### config.mk
export PLATFORM = asap7
export DESIGN_NAME = register_file_dumper_flat
export DESIGN_NICKNAME = d
export VERILOG_FILES = /design/src/rtl/register_file_dumper_if.sv /design/src/rtl/register_file_dumper.sv /design/src/flat_wrapper.sv
export SDC_FILE = /design/constraint.sdc
export NUM_CORES = 1
export LEC_CHECK = 0
export BUFFER_PORTS_ARGS = -buffer_cell BUFx2_ASAP7_75t_R
export CORE_AREA = 0.8 0.8 8 10
export CORNER = TC
export CTS_CLUSTER_SIZE = 12
export DETAILED_ROUTE_END_ITERATION = 16
export DIE_AREA = 0 0 8.8 10.8
export GPL_ROUTABILITY_DRIVEN = 0
export PLACE_DENSITY = 0.84
export SYNTH_ARGS = -nofsm -noshare
export SYNTH_HDL_FRONTEND = slang
export SYNTH_SLANG_ARGS = --single-unit
export TNS_END_PERCENT = 30
### constraint.sdc
# times in ps, capacitances in fF
create_clock -name i_clock -period 410 [get_ports i_clock]
set_clock_uncertainty 20 [all_clocks]
set_input_delay 0 -clock i_clock [delete_from_list [all_inputs] [get_ports i_clock]]
set_output_delay 0 -clock i_clock [all_outputs]
set_load 5 [all_outputs]
### src/rtl/register_file_dumper_if.sv
// Bus bundle between the register file dumper, the register file read port
// and the debug TX byte stream.
interface register_file_dumper_if #(
    parameter int unsigned NB_ADDR = 5,
    parameter int unsigned NB_DATA = 32,
    parameter int unsigned NB_BYTE = 8
) ();
    logic               i_start;
    logic [NB_ADDR-1:0] o_read_addr;
    logic [NB_DATA-1:0] i_read_data;
    logic [NB_BYTE-1:0] o_tx_data;
    logic               o_tx_valid;
    logic               i_tx_ready;
    logic               o_busy;
    logic               o_done;

    // Dumper side: drives the read address and the byte stream.
    modport master (
        input  i_start,
        output o_read_addr,
        input  i_read_data,
        output o_tx_data,
        output o_tx_valid,
        input  i_tx_ready,
        output o_busy,
        output o_done
    );

    // Environment side: debug unit, register file and TX path.
    modport slave (
        output i_start,
        input  o_read_addr,
        output i_read_data,
        input  o_tx_data,
        input  o_tx_valid,
        output i_tx_ready,
        input  o_busy,
        input  o_done
    );
endinterface

### src/rtl/register_file_dumper.sv
// Walks every register file address, snapshots each word and streams it out
// MSB byte first over a valid/ready byte interface.
module register_file_dumper #(
    parameter int unsigned NB_ADDR = 5,
    parameter int unsigned NB_DATA = 32,
    parameter int unsigned N_REGS  = 2 ** NB_ADDR,
    parameter int unsigned NB_BYTE = 8
) (
    input  logic                    i_clock,
    input  logic                    i_reset,
    register_file_dumper_if.master  io_bus
);
    localparam int unsigned N_BYTES = NB_DATA / NB_BYTE;
    localparam int unsigned NB_CNT  = (N_BYTES > 1) ? $clog2(N_BYTES) : 1;

    typedef enum logic [2:0] {StIdle, StLoad, StSend, StNext, StDone} state_e;

    state_e             r_state;
    state_e             w_state_next;
    logic [NB_ADDR-1:0] r_reg_idx;
    logic [NB_CNT-1:0]  r_byte_cnt;
    logic [NB_DATA-1:0] r_shift;

    logic w_handshake;
    logic w_last_byte;
    logic w_last_reg;

    // Valid is decoded from state, so the handshake only needs ready in SEND.
    assign w_handshake = (r_state == StSend) && io_bus.i_tx_ready;
    assign w_last_byte = (r_byte_cnt == NB_CNT'(N_BYTES - 1));
    assign w_last_reg  = (r_reg_idx == NB_ADDR'(N_REGS - 1));

    // State register.
    always_ff @(posedge i_clock) begin
        if (i_reset) begin
            r_state <= StIdle;
        end else begin
            r_state <= w_state_next;
        end
    end

    // Next-state decode.
    always_comb begin
        w_state_next = r_state;
        case (r_state)
            StIdle: if (io_bus.i_start) w_state_next = StLoad;
            StLoad: w_state_next = StSend;
            StSend: if (w_handshake && w_last_byte) w_state_next = StNext;
            StNext: w_state_next = w_last_reg ? StDone : StLoad;
            StDone: w_state_next = StIdle;
            default: w_state_next = StIdle;
        endcase
    end

    // Datapath: register index, byte counter and the word snapshot.
    always_ff @(posedge i_clock) begin
        if (i_reset) begin
            r_reg_idx  <= '0;
            r_byte_cnt <= '0;
            r_shift    <= '0;
        end else begin
            case (r_state)
                StIdle: begin
                    if (io_bus.i_start) r_reg_idx <= '0;
                end
                StLoad: begin
                    // The word is captured only here; later writes cannot touch it.
                    r_shift    <= io_bus.i_read_data;
                    r_byte_cnt <= '0;
                end
                StSend: begin
                    if (w_handshake && !w_last_byte) begin
                        r_shift    <= r_shift << NB_BYTE;
                        r_byte_cnt <= r_byte_cnt + NB_CNT'(1);
                    end
                end
                StNext: begin
                    if (!w_last_reg) r_reg_idx <= r_reg_idx + NB_ADDR'(1);
                end
                StDone: begin
                    r_reg_idx <= '0;
                end
                default: ;
            endcase
        end
    end

    // Outputs, all decoded from registered state.
    always_comb begin
        io_bus.o_read_addr = r_reg_idx;
        io_bus.o_tx_valid  = (r_state == StSend);
        io_bus.o_tx_data   = r_shift[NB_DATA-1 -: NB_BYTE];
        io_bus.o_busy      = (r_state != StIdle);
        io_bus.o_done      = (r_state == StDone);
    end
endmodule
### src/flat_wrapper.sv
// flat-port wrapper written by rule: the top's interface ports become plain ports
module register_file_dumper_flat 
#(
    parameter int unsigned NB_ADDR = 5,
    parameter int unsigned NB_DATA = 32,
    parameter int unsigned N_REGS  = 2 ** NB_ADDR,
    parameter int unsigned NB_BYTE = 8
)
  (i_clock, i_reset, io_bus_i_start, io_bus_o_read_addr, io_bus_i_read_data, io_bus_o_tx_data, io_bus_o_tx_valid, io_bus_i_tx_ready, io_bus_o_busy, io_bus_o_done);
  register_file_dumper_if #(.NB_ADDR(NB_ADDR), .NB_DATA(NB_DATA), .NB_BYTE(NB_BYTE)) io_bus_i ();
  input  logic i_clock;
  input  logic i_reset;
  input wire logic [$bits(io_bus_i.i_start)-1:0] io_bus_i_start;
  output wire logic [$bits(io_bus_i.o_read_addr)-1:0] io_bus_o_read_addr;
  input wire logic [$bits(io_bus_i.i_read_data)-1:0] io_bus_i_read_data;
  output wire logic [$bits(io_bus_i.o_tx_data)-1:0] io_bus_o_tx_data;
  output wire logic [$bits(io_bus_i.o_tx_valid)-1:0] io_bus_o_tx_valid;
  input wire logic [$bits(io_bus_i.i_tx_ready)-1:0] io_bus_i_tx_ready;
  output wire logic [$bits(io_bus_i.o_busy)-1:0] io_bus_o_busy;
  output wire logic [$bits(io_bus_i.o_done)-1:0] io_bus_o_done;
  assign io_bus_i.i_start = io_bus_i_start;
  assign io_bus_o_read_addr = io_bus_i.o_read_addr;
  assign io_bus_i.i_read_data = io_bus_i_read_data;
  assign io_bus_o_tx_data = io_bus_i.o_tx_data;
  assign io_bus_o_tx_valid = io_bus_i.o_tx_valid;
  assign io_bus_i.i_tx_ready = io_bus_i_tx_ready;
  assign io_bus_o_busy = io_bus_i.o_busy;
  assign io_bus_o_done = io_bus_i.o_done;
  register_file_dumper #(.NB_ADDR(NB_ADDR), .NB_DATA(NB_DATA), .N_REGS(N_REGS), .NB_BYTE(NB_BYTE)) u_core (.i_clock(i_clock), .i_reset(i_reset), .io_bus(io_bus_i));
endmodule
### Word-level counts from Yosys, hierarchy flattened

Index checks and enable logic that the tools add are counted.

* bits in registers: 42
* output and inout port bits: 16
* logic and storage cells: 38

* add/sub/neg operators: 2
* equal/unequal tests: 10
* muxes and demuxes: 11
* reductions and logical operators: 11

Operators with widths (count)
* one-hot mux 32 bit (2 select lines): 1
* two-way mux 32 bit: 1
* one-hot mux 5 bit (3 select lines): 1
* one-hot mux 3 bit (4 select lines): 1
* two-way mux 5 bit: 2
* two-way mux 3 bit: 3
* == test 3 x 2 -> 1 bit (second input constant): 2
* nonzero test 3 bit: 2
* adder 5 x 1 -> 5 bit (second input constant): 1
* == test 5 bit (second input constant): 1
* != test 2 x 1 -> 1 bit (second input constant): 2
* != test 2 bit (second input constant): 2
* one-hot mux 2 bit (2 select lines): 1
* AND reduction 2 bit: 2
* == test 3 x 1 -> 1 bit (second input constant): 1
* == test 3 bit (second input constant): 1
* logical AND 1 bit: 3
* zero test 3 bit: 1
* AND reduction 3 bit: 1
* adder 2 x 1 -> 2 bit (second input constant): 1
* == test 2 bit (second input constant): 1
* two-way mux 2 bit: 1
* nonzero test 2 bit: 1
* zero test 1 bit: 1

### Depth between registers and ports, before layout

Gate-level depths: netlist of the first run.

* depth after elaboration: 5
* gate-level depth with buffers: 7

### Least setup slack after synthesis of the first run

Ideal clock, no wire load.

* kind: register to register
* from: register u_core.r_state[2]
* to: register u_core.r_reg_idx[1], in the netlist u_core.io_bus.o_read_addr[1]
* library setup time: 21.4 ps
* arrival time: 213.5 ps
* data required time: 368.6 ps
* slack: 155.0 ps
* stages on the path, launching flop included: 6
* buffers on the path: 1
* period minus slack after synthesis: 255.0 ps
* path through: DFFHQNx1 > INVx2 > BUFx6f > OR4x1 > OR3x1 > NAND3x1

* cells in the longest elaborated chain, start to end: 3
* elaborated cells on any way between the ends: 8

Ends and longest elaborated chain
* start, declared: RTL line register_file_dumper.sv:18 `state_e r_state;`
* start signal, assigned: RTL line register_file_dumper.sv:36 `r_state <= StIdle;`
* start signal, assigned: RTL line register_file_dumper.sv:38 `r_state <= w_state_next;`
* == test 3 x 2 -> 1 bit (tied with other cells): RTL line register_file_dumper.sv:62 `case (r_state)`
* != test 2 bit (no line) / nonzero test 3 bit (equally long branches)
* AND reduction 3 bit (no line)
* end signal, assigned: RTL line register_file_dumper.sv:78 `if (!w_last_reg) r_reg_idx <= r_reg_idx + NB_ADDR'(1);`
* end, declared: RTL line register_file_dumper.sv:20 `logic [NB_ADDR-1:0] r_reg_idx;`

Several ways; a longest one is shown, not always the timed one.
A chain may end at the register's enable or synchronous reset.

### Worst setup path after layout of the first run

* from: register u_core.r_state[1]
* to: output io_bus_o_tx_valid

* cells in the longest elaborated chain, start to end: 1

Ends and longest elaborated chain
* == test 3 x 2 -> 1 bit: RTL line register_file_dumper.sv:91 `io_bus.o_tx_valid = (r_state == StSend);`
* end, declared: RTL line flat_wrapper.sv:17 `output wire logic [$bits(io_bus_i.o_tx_valid)-1:0] io_bus_o_tx_valid;`

No other way between the ends.

==> qor.yml, run 1 <==
rrSetupSlack_ps: 42
fp.dieW_um: 8.80
hold_depth: 7
die_h_um: 10.8
hold_path_class: "in -> reg"
hold_viol_final: 0
worstReg2RegStart: "u_core.r_state[1]$_SDFFE_PP0P_"
status: "complete, no violations"
cts_inserted_buffers: 5
r2r-end: "u_core.r_shift[23]$_SDFFE_PP0P_"
insertion_delay_ps: 58
crit_slowest_cell: "DFFHQNx1"
cts_sinks: 42
io_pins: 52
worstPathCellList: "INVx2 -> AND3x2 -> BUFx2"
ys_warn_count: 1
rsz0062_at_grt: "false"
grt_usage: 0.106
grt_pass1_vias: 3005
tightest_slew_ps: 163
viasPerCell: 6.54
power_density_mw_per_mm2: 6960
wirelength_um: 864
post_cts_resized: 0
final_common_cell: "BUFx2"
cts_hold_buffers: 103
wire_per_inst_um: 1.75
clkTransAtPathRegs_ps: 42
min_to: "u_core.r_shift[3]$_SDFFE_PP0P_"
use_m4: 0.0291
drtPass1Iterations: 4
ys_ff_latch: 42
yosysUniqueCellTypes: 30
maxCapViolCount: 0
busiest_layer: "M3"
htreeDepth: 2
seqPwrFrac: 0.440
grt_use_m2: 0.200
drtAntennaViolNets: 0
setup_violations: 0
cts_tree: "built"
fillCellCount: 269
peakVddDrop_uv: 2030
finalSetupTns_ps: 0
gr-total-overflow: 0
period_needed_ps: 370
p_int_mw: 0.239
mostFrequentLayoutCells: "BUFx2 (195), DFFHQNx1 (42), INVx1 (40)"
area_growth_pct: 35.5
cpLargestDelayFamily: "flip-flops"
path_buf_inv: 2
wl_m3_um: 475
p_comb_frac: 0.328
m4_length_um: 75
grt_max_degree: 39
core-area_um2: 65.9
clkPwrFrac: 0.232
rows: 34
syn_nets: 295
fmax_mhz: 2700
power_leakage_nw: 42.5
avgSynthCellArea_um2: 0.144
final_area_um2: 50.6
io_buffers: 51
ys_seq_area_frac: 0.328
clockBufferDepth: 2
diodes: 0
cp_max_fo: 28
gr-usage-m3: 0.248
crit_type: "reg -> out"
cts_root_buf: "BUFx2"
initial_core_util: 0.566
grt_pass1_wl_um: 1290
cp.required_ps: 390
num_vias: 3230
placed_cell_area_um2: 39.6
critPathLaunchType: "flip-flop"
p_sw_mw: 0.113
multi_input_area_um2: 19.3
drt_iter0_markers: 115
hp-start: "io_bus_i_read_data[3]"
drc: 0
syn-instance-count: 259
drive_above_1_share: 0.561
cp-end-kind: "output port"
final_nets: 461
power_mw: 0.352
p_sw_frac: 0.320
arrival_ps: 350
regArea_um2: 12.2
slew_viol_final: 0
slew_headroom: 0.491
place.detailed.hpwl_um: 411
crit_path_max_incr_delay_ps: 105
hold_slack_ps: 4.41
cts_setup_buffers: 0
die_area_um2: 95.0
wl_m2_um: 286
syn-cell-area_um2: 37.3
period_share: 0.903
reg2regPathDepth: 5
## sequential cells by signal (all words and copies together), names as in the netlist
| register | count |
|---|---|
| u_core.r_shift | 32 |
| u_core.io_bus.o_read_addr | 5 |
| u_core.r_state | 3 |
| u_core.r_byte_cnt | 2 |
## worst register-to-register path, stage delays in order (launching register included)
cell and delay (ps):
DFFHQNx1 110, INVx2 30, AND5x2 75, OA221x2 78, AOI211x1 16, BUFx2 26
## cell usage after synthesis
library cell | number | area, um2
NOR2x1 | 4 | 0.350
OA21x2 | 2 | 0.204
OR2x2 | 4 | 0.350
AND3x1 | 3 | 0.262
NAND3x1 | 1 | 0.160
AND2x2 | 1 | 0.0875
BUFx4f | 1 | 0.117
OAI21x1 | 4 | 0.467
AND5x2 | 1 | 0.292
NAND2x1 | 10 | 0.875
AOI21x1 | 8 | 0.933
OR5x1 | 3 | 0.350
INVx1 | 40 | 1.75
BUFx12f | 2 | 0.525
AO32x1 | 1 | 0.117
AOI211x1 | 26 | 4.55
INVx2 | 2 | 0.117
DFFHQNx1 | 42 | 12.2
BUFx3 | 3 | 0.262
OR3x1 | 13 | 1.14
OA221x2 | 24 | 5.60
AND3x2 | 1 | 0.102
OR4x1 | 26 | 2.65
BUFx2 | 16 | 1.17
INVx4 | 1 | 0.0875
AO21x1 | 4 | 0.350
AND2x4 | 1 | 0.146
BUFx6f | 12 | 1.75
AND4x1 | 2 | 0.204
OA211x2 | 1 | 0.117
## power by group through the flow
stage          combinational (mW)  sequential [mW]  clock, mW
2_1_floorplan              0.0835            0.156          0
5_1_grt                     0.120            0.155     0.0856
3_3_place_gp               0.0815            0.160          0
6_report                    0.115            0.155     0.0816
3_5_place_dp               0.0821            0.159          0
4_1_cts                     0.105            0.154     0.0815
## per-stage QoR
step | instances | utilization | setup WS [ps]
final | 494 | 0.767 | 40.0
after global routing | 494 | 0.767 | 30.3
after global placement | 348 | 0.600 | 94.8
after detailed placement | 348 | 0.600 | 90.9
after floorplan | 259 | - | 155
after CTS | 459 | 0.728 | 49.8
## final cells by class
class / instances / share of cell area
Clock buffer: 7 / 0.0173
Multi-Input combinational cell: 140 / 0.382
Inverter: 43 / 0.0386
Tap cell: 68 / 0.0392
Sequential cell: 42 / 0.242
Timing Repair Buffer: 193 / 0.279
Clock inverter: 1 / 0.00144
## worst max-delay path by stage
stage / from / depth (start not counted) / slack [ps] / to
2_1_floorplan: u_core.r_state[2]$_SDFFE_PP0P_ / 5 / 155 / u_core.io_bus.o_read_addr[1]$_SDFFE_PP0P_
3_3_place_gp: u_core.r_state[1]$_SDFFE_PP0P_ / 4 / 95 / u_core.r_shift[29]$_SDFFE_PP0P_
3_5_place_dp: u_core.r_state[1]$_SDFFE_PP0P_ / 4 / 91 / u_core.r_shift[13]$_SDFFE_PP0P_
4_1_cts: u_core.r_state[1]$_SDFFE_PP0P_ / 3 / 50 / io_bus_o_tx_valid
5_1_grt: u_core.r_state[1]$_SDFFE_PP0P_ / 3 / 30 / io_bus_o_tx_valid
6_report: u_core.r_state[1]$_SDFFE_PP0P_ / 3 / 40 / io_bus_o_tx_valid
## kinds of logic (layout without fill, tap and decap cells)
kind of cell	count (synthesis)	count (layout)	share of synthesized area
and+or+nand+nor	70	70	0.187
buffers and inverters	77	244	0.155
DFF	42	42	0.328
AOI/OAI and AO/OA	70	70	0.330
## routing by layer
layer  part of all wire  up-vias
M5                0.031        0
M7                    0        -
M1                    -     1264
M2                 0.33     1705
M6                    0        0
M4                0.087       44
M3                 0.55      217
No activity file was read; power rests on OpenSTA's default activity.
==> run 2: changes to the inputs <==
CTS_BUF_LIST = BUFx8_ASAP7_75t_R   (was unset)
==> run 2 against run 1 <==
- register-to-register slack better by 31 ps
- first-iteration DRC count decreased by 43%
- core utilization fell by 6.3 points
- critical endpoint unchanged
- worst setup slack better by 23 ps
==> qor.yml, run 2 (synthesis results as in run 1) <==
status: "complete, no violations"
hp-start: "io_bus_i_read_data[24]"
drc: 0
final_common_cell: "BUFx2"
cts_setup_buffers: 0
wl_m3_um: 376
min_to: "u_core.r_shift[24]$_SDFFE_PP0P_"
clockBufferDepth: 2
insertion_delay_ps: 48
grt_max_degree: 39
core-area_um2: 65.9
top_register: "u_core.r_shift"
reg2regPathDepth: 4
cp-end-kind: "output port"
p_sw_frac: 0.316
rsz0062_at_grt: "false"
clkPwrFrac: 0.258
power_leakage_nw: 37.5
tightest_slew_ps: 161
io_buffers: 51
die_area_um2: 95.0
slew_viol_final: 0
drive_above_1_share: 0.488
grt_pass1_wl_um: 1220
placed_cell_area_um2: 39.6
io_pins: 52
rrSetupSlack_ps: 73
wirelength_um: 709
hold_viol_final: 0
num_vias: 2826
power_density_mw_per_mm2: 7320
path_buf_inv: 2
final_area_um2: 46.4
htreeDepth: 2
clkTransAtPathRegs_ps: 18
crit_path_max_incr_delay_ps: 97
p_int_mw: 0.232
cts_root_buf: "BUFx8"
viasPerCell: 6.50
p_sw_mw: 0.107
worstReg2RegStart: "u_core.r_state[1]$_SDFFE_PP0P_"
peakVddDrop_uv: 2580
wl_m2_um: 251
critPathLaunchType: "flip-flop"
fmax_mhz: 2880
cp_max_fo: 28
gr-total-overflow: 0
fin_cells: 435
drt_iter0_markers: 66
placed_cells: 348
largest_reg_flops: 32
hold_depth: 6
period_needed_ps: 347
diodes: 0
worstPathCellList: "INVx2 -> AND3x2 -> BUFx2"
m4_length_um: 49
place.detailed.hpwl_um: 411
cp.required_ps: 390
grt_pass1_vias: 2809
r2r-end: "u_core.r_shift[16]$_SDFFE_PP0P_"
die_h_um: 10.8
hold_path_class: "in -> reg"
p_comb_frac: 0.284
final_nets: 402
wire_per_inst_um: 1.63
cts_tree: "built"
period_share: 0.846
area_growth_pct: 24.3
setup_violations: 0
fillCellCount: 302
crit_slowest_cell: "DFFHQNx1"
maxCapViolCount: 0
fp.dieW_um: 8.80
grt_usage: 0.0988
cts_inserted_buffers: 5
initial_core_util: 0.566
finalSetupTns_ps: 0
cts_sinks: 42
cpLargestDelayFamily: "flip-flops"
mostFrequentLayoutCells: "BUFx2 (130), DFFHQNx1 (42), INVx1 (41)"
crit_type: "reg -> out"
rows: 34
seqPwrFrac: 0.458
slew_headroom: 0.496
drtPass1Iterations: 3
drtAntennaViolNets: 0
arrival_ps: 327
-- run 2: how the worst max path moves through the flow --
stage | from | to | slack, ps | depth (start not counted)
after floorplan | u_core.r_state[2]$_SDFFE_PP0P_ | u_core.io_bus.o_read_addr[1]$_SDFFE_PP0P_ | 155 | 5
after global placement | u_core.r_state[1]$_SDFFE_PP0P_ | u_core.r_shift[29]$_SDFFE_PP0P_ | 95 | 4
after detailed placement | u_core.r_state[1]$_SDFFE_PP0P_ | u_core.r_shift[13]$_SDFFE_PP0P_ | 91 | 4
after CTS | u_core.r_state[1]$_SDFFE_PP0P_ | io_bus_o_tx_valid | 65 | 3
after global routing | u_core.r_state[1]$_SDFFE_PP0P_ | io_bus_o_tx_valid | 53 | 3
final | u_core.r_state[1]$_SDFFE_PP0P_ | io_bus_o_tx_valid | 63 | 3
-- run 2: layer usage --
metal | vias to the layer above | GRT usage | share of wire
M7 | - | 0 | 0
M3 | 148 | 0.219 | 0.53
M1 | 1146 | - | -
M4 | 38 | 0.0257 | 0.069
M6 | 0 | 0 | 0
M5 | 0 | 0.0341 | 0.044
M2 | 1494 | 0.198 | 0.35
-- run 2: per-stage QoR --
step           utilization  power, mW  hold slack [ps]  worst slack [ps]
6_report             0.704      0.339             1.81              63.3
5_1_grt              0.704      0.349             3.07              53.2
4_1_cts              0.704      0.339             1.83              64.8
3_5_place_dp         0.600      0.242             8.45              90.9
3_3_place_gp         0.600      0.241             7.99              94.8
2_1_floorplan            -      0.240            -10.5               155
-- run 2: final cells by class --
cell class | count | area [um2] | area share
well taps | 68 | 1.98 | 0.0427
flip-flops and latches | 42 | 12.2 | 0.264
clock inverters | 3 | 0.204 | 0.00440
multi-input cells | 140 | 19.3 | 0.416
clock buffers | 5 | 0.875 | 0.0189
repair buffers | 134 | 9.83 | 0.212
inverters | 43 | 1.95 | 0.0421
-- run 2: power by group through the flow --
stage                     logic, mW  registers (mW)  clock network (mW)
after floorplan              0.0835           0.156                   0
after global placement       0.0815           0.160                   0
after detailed placement     0.0821           0.159                   0
after CTS                    0.0956           0.155              0.0878
after global routing          0.101           0.156              0.0917
final                        0.0962           0.156              0.0877
-- run 2: worst reg2reg max path: cells and delay by family, from the launching register on --
family                 cells  stage delay (ps)
AOI/OAI and AO/OA          2               93
DFF                        1              102
and+or+nand+nor            1               74
buffers and inverters      1               29
-- run 2: what timing repair did --
item,in CTS,in global routing
hold buffers,79,0
gates resized for setup,0,0
endpoints found under the hold margin,41,0
==> run 3: changes to the inputs <==
CORE_AREA = 0.8 0.8 8.5 10.6   (was 0.8 0.8 8 10)
DIE_AREA = 0 0 9.3 11.4   (was 0 0 8.8 10.8)
PLACE_DENSITY = 0.78   (was 0.84)
clock period = 290 ps   (was 410 ps; I/O delays follow)
==> run 3 against run 2 <==
- the flow now finishes with violations (hold timing)
- sequential power increased by 39%
- global-route usage decreased by 0.96 points
- via count increased by 5.5%
- routed wire length increased by 9.3%
- clock power increased by 52%
- register-to-register slack got worse by 64 ps
- cell count increased by 11%
- critical path type unchanged
- largest power group unchanged
==> qor.yml, run 3 (synthesis results as in run 1) <==
hold_depth: 4
mostFrequentLayoutCells: "BUFx2 (162), DFFHQNx1 (41), INVx1 (40)"
final_area_um2: 50.5
tightest_slew_ps: 98.1
arrival_ps: 266
peakVddDrop_uv: 3550
place.detailed.hpwl_um: 438
largest_reg_flops: 32
grt_max_degree: 39
grt_pass1_wl_um: 1270
die_h_um: 11.4
drtPass1Iterations: 2
num_vias: 2981
io_buffers: 51
wirelength_um: 775
final_nets: 447
die_area_um2: 106
crit_type: "reg -> out"
slew_viol_final: 0
drive_above_1_share: 0.549
period_needed_ps: 286
core-area_um2: 74.5
cts_inserted_buffers: 5
setup_slack_ps: 4.46
rrSetupSlack_ps: 9
grt_usage: 0.0892
hold_path_class: "in -> reg"
cp-end-kind: "output port"
drt_iter0_markers: 53
grt_pass1_vias: 2970
hold_slack_ps: -0.964
fmax_mhz: 3500
clkTransAtPathRegs_ps: 17
r2r-end: "u_core.r_shift[17]$_SDFFE_PP0P_"
rows: 36
fp.dieW_um: 9.30
wl_m3_um: 416
gr-total-overflow: 0
top_register: "u_core.r_shift"
period_share: 0.985
hold_viol_final: 1
multi_input_area_um2: 19.3
placed_cell_area_um2: 40.9
fillCellCount: 342
cp.required_ps: 270
area_growth_pct: 35.3
viasPerCell: 6.16
maxCapViolCount: 0
hp-start: "i_reset"
cts_sinks: 42
clockBufferDepth: 2
cts_root_buf: "BUFx8"
dp_slack_ps: 23.0
diodes: 0
wl_m2_um: 266
drtAntennaViolNets: 0
wire_per_inst_um: 1.60
htreeDepth: 2
power_leakage_nw: 43.9
initial_core_util: 0.501
cp_max_fo: 15
setup_violations: 0
insertion_delay_ps: 49
critPathLaunchType: "flip-flop"
m4_length_um: 58
reg2regPathDepth: 6
slew_headroom: 0.693
placed_cells: 364
cts_tree: "built"
routed.top_layer: "M5"
finalSetupTns_ps: 0
final_common_cell: "BUFx2"
min_to: "u_core.r_byte_cnt[1]$_SDFFE_PP0P_"
violations: "hold timing"
io_pins: 52
status: "finished, violations left"
fin_cells: 484
worstReg2RegStart: "u_core.r_state[2]$_SDFFE_PP0P_"
regArea_um2: 12.3
drc: 0
power_density_mw_per_mm2: 10100
[run 3: cell count changes in the layout (fill, tap and decap cells not counted), sizes merged]
cell / delta
BUF: +45
CKINVDC: +1
INV: -1
[run 3: worst max-delay path by stage]
stage	from	to	slack [ps]	depth (start not counted)
2_1_floorplan	u_core.r_state[2]$_SDFFE_PP0P_	u_core.io_bus.o_read_addr[1]$_SDFFE_PP0P_	35	5
3_3_place_gp	u_core.r_state[2]$_SDFFE_PP0P_	u_core.r_shift[16]$_SDFFE_PP0P_	28	5
3_5_place_dp	u_core.r_state[2]$_SDFFE_PP0P_	u_core.r_shift[16]$_SDFFE_PP0P_	23	5
4_1_cts	u_core.r_state[2]$_SDFFE_PP0P_	u_core.r_shift[29]$_SDFFE_PP0P_	5	6
5_1_grt	u_core.r_state[0]$_SDFFE_PP0P_	io_bus_o_tx_valid	-0.3	4
6_report	u_core.r_state[0]$_SDFFE_PP0P_	io_bus_o_tx_valid	4	4
[run 3: report_power, final]
| group | switching [mW] | total [mW] | internal (mW) |
|---|---|---|---|
| clock network | 0.0684 | 0.133 | 0.0648 |
| logic | 0.0833 | 0.162 | 0.0789 |
| registers | 0.0134 | 0.217 | 0.203 |
| total | 0.165 | 0.512 | 0.347 |
[run 3: per-layer routing]
layer / up-vias / track usage
M6: 0 / 0
M2: 1558 / 0.169
M7: - / 0
M3: 147 / 0.203
M5: 0 / 0.0362
M4: 40 / 0.0214
M1: 1236 / -
[run 3: critical path: stages (launching register included)]
cell and delay [ps]:
DFFHQNx1 71, BUFx3 33, AND3x2 31, BUFx3 36
BUFx2 39
[run 3: layout make-up]
| cell class | instances | area share |
|---|---|---|
| inverter | 43 | 0.0387 |
| multi-input combinational | 140 | 0.382 |
| timing repair buffer | 179 | 0.267 |
| sequential | 42 | 0.243 |
| tap | 72 | 0.0416 |
| clock buffer | 5 | 0.0173 |
| clock inverter | 3 | 0.00982 |
[run 3: stage by stage]
step	util	hold WS, ps	total power [mW]
4_1_cts	0.666	-28.4	0.508
2_1_floorplan	-	-10.5	0.339
3_3_place_gp	0.549	8.34	0.346
5_1_grt	0.677	4.13	0.525
3_5_place_dp	0.549	8.29	0.346
6_report	0.677	-0.964	0.512
[run 3: timing repair]
item / in CTS / in global routing
hold buffers: 101 / 10
setup endpoints to repair: 0 / 23
endpoints found under the hold margin: 42 / 11
gates resized for setup: 0 / 2
setup buffers: 0 / 1
